--- config.mk ---
export PLATFORM = asap7
export DESIGN_NAME = cacheline_adaptor
export DESIGN_NICKNAME = d
export VERILOG_FILES = /design/src/rtl/cacheline_adaptor.sv
export SDC_FILE = /design/constraint.sdc
export NUM_CORES = 1
export LEC_CHECK = 0
export BUFFER_PORTS_ARGS = -buffer_cell BUFx2_ASAP7_75t_R
export CORE_MARGIN = 2
export CORE_UTILIZATION = 44
export CORNER = BC
export CTS_BUF_LIST = BUFx4_ASAP7_75t_R BUFx8_ASAP7_75t_R
export DETAILED_ROUTE_END_ITERATION = 12
export HOLD_SLACK_MARGIN = 3.0
export PLACE_DENSITY = 0.72
export SYNTH_ARGS = -nofsm -noshare
export SYNTH_HDL_FRONTEND = slang
export SYNTH_SLANG_ARGS = --single-unit
--- constraint.sdc ---
# times in ps, capacitances in fF
create_clock -name clk -period 880 [get_ports clk]
set_input_delay 132 -clock clk [delete_from_list [all_inputs] [get_ports clk]]
set_output_delay 132 -clock clk [all_outputs]
set_load 5 [all_outputs]
--- src/rtl/cacheline_adaptor.sv ---
// cacheline_adaptor
//   Bridges the L1 cache controller's 256-bit physical-memory port to a
//   64-bit burst DRAM model. One cacheline read or write becomes a
//   BURST_LEN-beat burst; completion is signalled upstream with a one-cycle
//   resp_o pulse.
//
// Ports
//   clk, rst             clock (rising edge), asynchronous active-high reset
//   line_i / line_o      write-back line from cache / filled line to cache
//   address_i            line address from cache
//   read_i / write_i     level requests from cache, held until resp_o
//   resp_o               one-cycle completion pulse to cache
//   burst_i / burst_o    read beat from memory / write beat to memory
//   address_o            line-aligned burst address to memory
//   read_o / write_o     memory read / write request
//   resp_i               memory beat-valid / beat-accept strobe
module cacheline_adaptor #(
    parameter int BURST_W   = 64,
    parameter int BURST_LEN = 4,
    parameter int LINE_W    = 256,
    parameter int OFFSET_W  = 5
) (
    input  logic              clk,
    input  logic              rst,
    input  logic [LINE_W-1:0]  line_i,
    output logic [LINE_W-1:0]  line_o,
    input  logic [31:0]        address_i,
    input  logic               read_i,
    input  logic               write_i,
    output logic               resp_o,
    input  logic [BURST_W-1:0] burst_i,
    output logic [BURST_W-1:0] burst_o,
    output logic [31:0]        address_o,
    output logic               read_o,
    output logic               write_o,
    input  logic               resp_i
);

    localparam int CNT_W = $clog2(BURST_LEN);
    localparam logic [CNT_W-1:0] LAST_BEAT = CNT_W'(BURST_LEN - 1);

    typedef enum logic [1:0] {
        IDLE,
        READ,
        WRITE,
        DONE
    } state_t;

    state_t             state;
    state_t             next_state;
    logic [CNT_W-1:0]   count;
    logic [LINE_W-1:0]  buffer;
    logic [31:0]        addr_q;

    // Offset bits never reach memory; the burst always starts on a line boundary.
    logic unused_offset_bits;
    assign unused_offset_bits = ^address_i[OFFSET_W-1:0];

    always_ff @(posedge clk or posedge rst) begin
        if (rst) begin
            state  <= IDLE;
            count  <= '0;
            buffer <= '0;
            addr_q <= '0;
        end else begin
            state <= next_state;
            case (state)
                IDLE: begin
                    if (read_i || write_i) begin
                        addr_q <= {address_i[31:OFFSET_W], {OFFSET_W{1'b0}}};
                        count  <= '0;
                        // Read has priority, so line_i is captured only for a pure write.
                        if (!read_i) begin
                            buffer <= line_i;
                        end
                    end
                end
                READ: begin
                    if (resp_i) begin
                        buffer[BURST_W*count +: BURST_W] <= burst_i;
                        count <= count + 1'b1;
                    end
                end
                WRITE: begin
                    if (resp_i) begin
                        count <= count + 1'b1;
                    end
                end
                default: begin
                end
            endcase
        end
    end

    always_comb begin
        next_state = state;
        case (state)
            IDLE: begin
                if (read_i) begin
                    next_state = READ;
                end else if (write_i) begin
                    next_state = WRITE;
                end
            end
            READ, WRITE: begin
                if (resp_i && (count == LAST_BEAT)) begin
                    next_state = DONE;
                end
            end
            DONE: begin
                next_state = IDLE;
            end
            default: begin
                next_state = IDLE;
            end
        endcase
    end

    // Outputs decode straight from the state register, so they are glitch-free
    // and drop immediately on an asynchronous reset.
    always_comb begin
        read_o    = (state == READ);
        write_o   = (state == WRITE);
        resp_o    = (state == DONE);
        address_o = addr_q;
        line_o    = buffer;
        burst_o   = '0;
        if (state == WRITE) begin
            burst_o = buffer[BURST_W*count +: BURST_W];
        end
    end

endmodule

==> results of run 1 <==
critical path, cell delays in order (launching register included):
cell	delay, ps
DFFASRHQNx1	119
BUFx6f	50
NAND2x1	41
OA211x2	27
OA21x2	17
BUFx2	21
final cells by class:
class,count,area [um^2],area share (%)
Timing Repair Buffer,733,55.8,17.4
Tap cell,176,5.13,1.60
Sequential cell,287,109,33.9
Inverter,290,12.8,3.99
Clock buffer,59,9.45,2.95
Multi-Input combinational cell,917,116,36.1
Clock inverter,4,0.292,0.0909
Tie cell,292,12.8,3.98
flip-flops by register name, summed over array words and instances, names as in the netlist:
signal,cells
address_o,27
count,2
line_o,256
state,2
synth_stat cells:
| cell type | count | area, um^2 |
|---|---|---|
| INVx1 | 289 | 12.6 |
| DFFASRHQNx1 | 287 | 109 |
| AOI22x1 | 256 | 37.3 |
| OAI22x1 | 256 | 37.3 |
| NAND2x1 | 129 | 11.3 |
| OA211x2 | 129 | 15.0 |
| BUFx2 | 114 | 8.31 |
| OA21x2 | 92 | 9.39 |
| OR2x2 | 27 | 2.36 |
| BUFx12f | 24 | 6.30 |
| BUFx3 | 24 | 2.10 |
| BUFx6f | 9 | 1.31 |
| AND2x2 | 8 | 0.700 |
| OAI21x1 | 5 | 0.583 |
| BUFx4f | 4 | 0.467 |
| OR4x1 | 4 | 0.408 |
| AO21x1 | 3 | 0.262 |
| NOR2x1 | 3 | 0.262 |
| AND3x1 | 1 | 0.0875 |
| AO221x1 | 1 | 0.146 |
| AO32x1 | 1 | 0.117 |
| INVx2 | 1 | 0.0583 |
| NAND2x2 | 1 | 0.146 |
| TIEHIx1 | 1 | 0.0437 |
| TIELOx1 | 1 | 0.0437 |
| XOR2x2 | 1 | 0.160 |
cell families (layout without fill, tap and decap cells):
family	Yosys count	after routing
AOI/OAI and AO/OA	743	743
xor gates and xnor gates	1	1
buffers and inverters	465	1086
DFF	287	287
other	2	292
and+or+nand+nor	173	173
per-stage QoR:
step | hold WS, ps | instance area, um^2 | std cells
after CTS | 38.6 | 319 | 2752
after global placement | 38.2 | 309 | 2689
after detailed placement | 38.3 | 309 | 2689
after global routing | 39.0 | 321 | 2758
final | 38.7 | 321 | 2758
after floorplan | 37.1 | 268 | 1961
how the worst max path moves through the flow:
stage | from | to
after floorplan | rst | address_o[10]
after global placement | read_i | line_o[15]
after detailed placement | read_i | line_o[15]
after CTS | count[0] | burst_o[4]
after global routing | count[0] | burst_o[4]
final | count[0] | burst_o[12]
power breakdown:
part           leakage, uW  internal, uW  total [uW]  switching [uW]
Combinational        0.111           971        2530            1560
Clock              0.00826           274         459             186
Sequential          0.0355           878        1120             238
Total                0.154          2120        4110            1990
routing by layer:
metal  wire length [um]  share of wire [%]  vias to the layer above  track usage, %
M7                    0                  0                        -               0
M4                 1700                 19                      496            8.61
M6                    1              0.011                        0               0
M2                 2760                 30                    12300            26.9
M1                    -                  -                     7447               -
M3                 4020                 44                     2284            24.4
M5                  652                7.1                        4            5.18
==> flow_summary.toml, run 1 <==
[run_status]
outcome = "completed"

[synthesis]
synthSimpleGateAreaFrac_pct = 5.96
synth_area_um2 = 256
yosysUniqueCellTypes = 26
ys_seq_area_share_pct = 42.6
synth-seq-cells = 287
syn_area_per_cell_um2 = 0.153
synth_comb_area_leader = "compound AO/OA/AOI/OAI gates"
synth_fa_ha_area_share_pct = 0
synth_xor_area_share_pct = 0.0627
ys_warn_count = 1
syn_inst = 1671
synth-compound-area-share_pct = 39.2

[critical_path]
cp-end-kind = "output pin"
regToRegEndpoint = "line_o[70]"
reg2reg_setup_slack_ps = 373
reg2reg_depth = 6
critical_path_class = "reg2out"
worst_setup_path_start_kind = "flop"
r2r_start = "state[0]"
required_ps = 748
critical_path_arrival_ps = 422
path_max_fanout = 85

[clocking]
clkTransAtPathRegs_ps = 11
ctsResizeCount = 0
cts_setup_buffers = 0
cts.sinks = 287
cts_htree_levels = 2
cts_buffer_depth = 3
clock_latency_ps = 63
cts_buffers = 37
clockRootBuffer = "BUFx8"
cts_tree = "done"
hold_buffers = 0

[timing]
rsz0062_at_grt = "no"
hold_viol_final = 0
max_slew_margin_pct = 0.464
worst_slack_ps = 326
layout_min_cycle_time_ps = 554
finalCritPeriodShare_pct = 63.0
report.final.slew_viol_count = 0
maxClockFrequency_mhz = 1800
final.setup_skew_ps = 3.95
setup_viol = 0
tightest_slew_ps = 319
fin_setup_tns_ps = 0

[routing]
dr.pass1.iters = 4
ant_nets = 0
vias = 22500
routedWlPerCell_um = 3.31
drcViolationCount = 0
routed_wirelength_um = 9130
vias_per_cell = 8.16
drt-initial-drc-count = 616

[power]
leakage_uw = 0.154
power_density_nw_per_um2 = 12800
peakVddDrop_mv = 3.74
power.total_uw = 4110

[place]
place_ws_ps = 326
io_buffers = 701
dp_hpwl_um = 6670
gp_congestion = 0.607

[floorplanning]
initial_core_util_pct = 44.8
core-area_um2 = 571
pin_count = 712
die_w_um = 28.1
die-area_um2 = 790
rows = 88
die_y_um = 28.1

[finish]
fillers = 2818
drive_above_1_share_pct = 41.1
nets = 2915
synthToLayoutAreaGrowth_pct = 25.5
final_common_cell = "BUFx2"
postLayoutCoreUtil_pct = 56.2
final_cell_mix = "BUFx2, INVx1, DFFASRHQNx1, TIEHIx1"
antenna_cells = 0

[hold_path]
min-delay-start = "line_o[252]"
hold_class = "reg2reg"
min_delay_path_depth = 1
worstHoldEndpoint = "line_o[252]"

[grt]
grt_max_degree = 102
grt_pass1_vias = 19500
grt_pass1_wl_um = 12900
grt_overflow_total = 0
grt_use_total_pct = 13.1

[flow_run]
cap_violations = 0
No activity file was read; power rests on OpenSTA's default activity.
==> run 2, diff against run 1 <==
==> constraint.sdc (replaced) <==
# times in ps, capacitances in fF
create_clock -name clk -period 540 [get_ports clk]
set_input_delay 81 -clock clk [delete_from_list [all_inputs] [get_ports clk]]
set_output_delay 81 -clock clk [all_outputs]
set_load 5 [all_outputs]
==> run 2 against run 1 <==
The flow now finishes with violations (max-slew violations); sequential power grew 63%; via count down 0.38%; sequential share of layout area is 0.080 points lower; worst setup slack lost 250 ps; first-iteration DRC count is 12% higher; combinational power is 62% higher; critical path type is now reg2reg.
==> flow_summary.toml, run 2 (synthesis gave the netlist of run 1 again) <==
[run_status]
outcome = "finished, violations left"
violations = "max-slew violations"

[routing]
routedWlPerCell_um = 3.31
ant_nets = 0
vias = 22400
vias_per_cell = 8.08
dr.pass1.iters = 4
routed_wirelength_um = 9190
drcViolationCount = 0
drt-initial-drc-count = 692

[critical_path]
worst-path-stages = 5
critical_path.cell_chain = "OA211x2 > AO32x2 > BUFx6f > BUFx3 > AOI22x1"
cp-end-kind = "flop"
reg2reg_depth = 5
critical_path_arrival_ps = 507
critPathSlowestCell = "BUFx3"
cpPeakStageDelay_ps = 79
r2r_start = "state[0]"
regToRegEndpoint = "line_o[246]"
path_delay_family = "compound AO/OA/AOI/OAI gates"
reg2reg_setup_slack_ps = 79
path_max_fanout = 84
worst_setup_path_start_kind = "flop"
required_ps = 587
crit_buf_inv = 2
critical_path_class = "reg2reg"

[power]
leakage_uw = 0.156
switching_share_pct = 48.7
switchingPower_uw = 3240
p_seq_share_pct = 27.4
peakVddDrop_mv = 9.06
pwr-share-clk_pct = 11.2
intPower_uw = 3410
pwr-share-comb_pct = 61.4
power_density_nw_per_um2 = 20700

[hold_path]
hold_class = "in2reg"
min-delay-start = "address_i[6]"
worstHoldEndpoint = "address_o[6]"
min_delay_path_depth = 2

[finish]
largest_register_ffs = 256
antenna_cells = 0
seq_area_um2 = 109
final_cell_mix = "BUFx2, INVx1, DFFASRHQNx1, TIEHIx1"
synthToLayoutAreaGrowth_pct = 25.7
fin_cells = 2775
fin_area_um2 = 322
nets = 2930
postLayoutCoreUtil_pct = 56.3
fillers = 2984
drive_above_1_share_pct = 41.5
multi_input_area_um2 = 116
final_common_cell = "BUFx2"

[place]
gp_congestion = 0.604
io_buffers = 701
place_area_um2 = 312
dpl.cell_count = 2711
dp_hpwl_um = 6930

[timing]
max_slew_margin_pct = -36.1
fin_setup_tns_ps = 0
setup_viol = 0
rsz0062_at_grt = "no"
final.setup_skew_ps = 4.13
tightest_slew_ps = 436
report.final.slew_viol_count = 60
hold_viol_final = 0
finalCritPeriodShare_pct = 85.3
layout_min_cycle_time_ps = 461
maxClockFrequency_mhz = 2170

[grt]
grt_pass1_vias = 19900
grt_overflow_total = 0
grt_pass1_wl_um = 13000
grt_max_degree = 85
grt_use_total_pct = 13.3

[clocking]
clkTransAtPathRegs_ps = 12
ctsResizeCount = 0
clock_latency_ps = 63
cts.sinks = 287
hold_buffers = 0
cts_buffer_depth = 3
cts_htree_levels = 2
cts_tree = "done"
cts_setup_buffers = 0
cts_buffers = 36
clockRootBuffer = "BUFx8"

[floorplanning]
core-area_um2 = 571
die_w_um = 28.1
die_y_um = 28.1
rows = 88
initial_core_util_pct = 44.8
pin_count = 712
die-area_um2 = 790

[flow_run]
cap_violations = 0
[run 2: power groups by stage]
stage	Combinational, uW	Clock [uW]	Sequential [uW]
5_1_grt	4210	774	1840
4_1_cts	4050	746	1820
3_3_place_gp	4010	0	1830
6_report	4090	746	1820
3_5_place_dp	4040	0	1840
2_1_floorplan	3330	0	1780
[run 2: area by class of cell]
type / count / area share [%]
Multi-Input combinational cell: 917 / 36.0
Clock buffer: 58 / 2.88
Timing Repair Buffer: 749 / 17.6
Inverter: 290 / 3.99
Tap cell: 176 / 1.60
Sequential cell: 287 / 33.8
Tie cell: 292 / 3.97
Clock inverter: 6 / 0.136
[run 2: stage by stage]
step           hold slack (ps)  worst slack [ps]  power, uW
2_1_floorplan             37.1               189       5120
3_3_place_gp              38.1               144       5830
3_5_place_dp              38.4               146       5870
4_1_cts                   27.8               133       6610
5_1_grt                   26.5               106       6830
6_report                  30.9              79.5       6650
[run 2: how the worst max path moves through the flow]
stage	to	slack, ps	startpoint
6_report	line_o[246]	79	state[0]
5_1_grt	burst_o[2]	106	state[1]
3_3_place_gp	line_o[255]	144	read_i
4_1_cts	burst_o[7]	133	state[1]
3_5_place_dp	line_o[251]	146	read_i
2_1_floorplan	address_o[10]	189	rst
[run 2: per-layer routing]
layer | vias up | GRT usage, % | wire length, um
M1 | 7479 | - | -
M5 | 6 | 5.88 | 710
M3 | 2305 | 24.8 | 4060
M6 | 2 | 0.0231 | 2
M2 | 12200 | 27.4 | 2720
M4 | 473 | 7.83 | 1690
M7 | - | 0.0282 | 2
==> run 3, diff against run 2 <==
--- a/config.mk
+++ b/config.mk
@@ -6,13 +6,12 @@
 export NUM_CORES = 1
 export LEC_CHECK = 0
 export BUFFER_PORTS_ARGS = -buffer_cell BUFx2_ASAP7_75t_R
-export CORE_MARGIN = 2
 export CORE_UTILIZATION = 44
 export CORNER = BC
 export CTS_BUF_LIST = BUFx4_ASAP7_75t_R BUFx8_ASAP7_75t_R
 export DETAILED_ROUTE_END_ITERATION = 12
 export HOLD_SLACK_MARGIN = 3.0
-export PLACE_DENSITY = 0.72
+export PLACE_DENSITY = 0.75
 export SYNTH_ARGS = -nofsm -noshare
 export SYNTH_HDL_FRONTEND = slang
 export SYNTH_SLANG_ARGS = --single-unit
==> constraint.sdc (replaced) <==
# times in ps, capacitances in fF
create_clock -name clk -period 420 [get_ports clk]
set_input_delay 63 -clock clk [delete_from_list [all_inputs] [get_ports clk]]
set_output_delay 63 -clock clk [all_outputs]
set_load 5 [all_outputs]
==> run 3 against run 2 <==
The flow now finishes without violations; die area decreased by 14%; utilization up 0.37 points; clock power up 23%; worst hold slack got worse by 18 ps; sequential cell count unchanged; sequential share of layout area down 0.22 points; final area increased by 0.65%; global-route usage grew 1.1 points; final cell count is 0.83% higher; largest power group unchanged.
==> flow_summary.toml, run 3 (synthesis gave the netlist of run 1 again) <==
[run_status]
outcome = "completed"

[floorplanning]
core-area_um2 = 571
initial_core_util_pct = 44.8
rows = 88
die-area_um2 = 681
die_y_um = 26.1
die_w_um = 26.1
pin_count = 712

[timing]
final.setup_skew_ps = 3.25
rsz0062_at_grt = "no"
layout_min_cycle_time_ps = 418
fin_setup_tns_ps = 0
max_slew_margin_pct = 1.96
tightest_slew_ps = 314
hold_viol_final = 0
worst_slack_ps = 2.36
report.final.slew_viol_count = 0
setup_viol = 0
maxClockFrequency_mhz = 2390
finalCritPeriodShare_pct = 99.4

[power]
peakVddDrop_mv = 6.48
leakage_uw = 0.158
power_density_nw_per_um2 = 26400

[finish]
nets = 2955
synthToLayoutAreaGrowth_pct = 26.6
drive_above_1_share_pct = 42.0
final_cell_mix = "BUFx2, INVx1, DFFASRHQNx1, TIEHIx1"
antenna_cells = 0
largest_register_ffs = 256
final_common_cell = "BUFx2"
postLayoutCoreUtil_pct = 56.7

[clocking]
cts_buffers = 35
cts_buffer_depth = 3
clkTransAtPathRegs_ps = 12
clockRootBuffer = "BUFx8"
cts_htree_levels = 2
cts_setup_buffers = 0
hold_buffers = 0
cts.sinks = 287
cts_tree = "done"
ctsResizeCount = 0
clock_latency_ps = 63

[routing]
wl_m2_um = 2580
drcViolationCount = 0
m4_length_um = 1490
wl_m3_um = 3900
routedWlPerCell_um = 3.02
vias = 22600
drt-initial-drc-count = 489
routed_wirelength_um = 8460
dr.pass1.iters = 4
vias_per_cell = 8.08
ant_nets = 0

[place]
gp_congestion = 0.624
io_buffers = 701
place_ws_ps = 107
dp_hpwl_um = 6320

[hold_path]
hold_class = "in2reg"

[grt]
grt.busiest_layer = "M2"
use_m3_pct = 28.0
grt_use_total_pct = 14.4
grt_pass1_wl_um = 12100
grt_pass1_vias = 20300
m2_usage_pct = 31.3
use_m4_pct = 6.76
grt_overflow_total = 0
grt_max_degree = 119

[critical_path]
critical_path_class = "reg2out"
cp-end-kind = "output pin"
path_max_fanout = 71
critical_path_arrival_ps = 355
required_ps = 357
worst_setup_path_start_kind = "flop"

[flow_run]
cap_violations = 0
[run 3: changes by cell type in the layout (fill, tap and decap cells not counted)]
cell / change
INVx2: +1
BUFx3: +20
INVx5: -1
BUFx4: +1
BUFx6f: +6
BUFx8: -3
INVx3: -1
[run 3: critical path: stages, from the launching register on]
cell and delay, ps:
DFFASRHQNx1 66, INVx1 21, NAND2x2 25, INVx6 23
BUFx2 58
[run 3: final timing paths]
check                               from             to  slack (ps)  depth (start not counted)
max                             state[0]         read_o           2                          4
min                        address_i[31]  address_o[31]          13                          2
max reg2reg                     state[0]     line_o[19]          55                          7
min reg2reg                  line_o[206]    line_o[206]          38                          1
max in group asynchronous            rst    line_o[141]         272                          3
min in group asynchronous            rst   address_o[5]          23                          2
[run 3: routing by layer]
layer	share of wire, %	up-vias
M1	-	7527
M2	30	12200
M3	46	2427
M4	18	459
M5	5.8	0
M6	0	0
M7	0	-
[run 3: layout make-up]
type                       instances  area (um^2)
sequential                       287          109
multi-input combinational        917          116
tap                              176         5.13
inverter                         290         12.8
tie                              292         12.8
timing repair buffer             775         59.2
fill                            2820          247
clock inverter                     5        0.321
clock buffer                      56         8.85
[run 3: metrics by stage]
step	std cells	power [uW]	area [um^2]	hold slack, ps
global route	2798	8760	324	9.97
finish	2798	8540	324	13.2
CTS	2798	8470	324	10.1
global placement	2737	7520	314	38.1
detailed placement	2737	7560	314	38.3
floorplan	1961	6580	268	37.1
[run 3: report_power, final]
part | switching [uW] | internal (uW) | leakage [uW]
sequential | 489 | 1840 | 0.0355
clock | 380 | 537 | 0.00773
combinational | 3290 | 2000 | 0.115
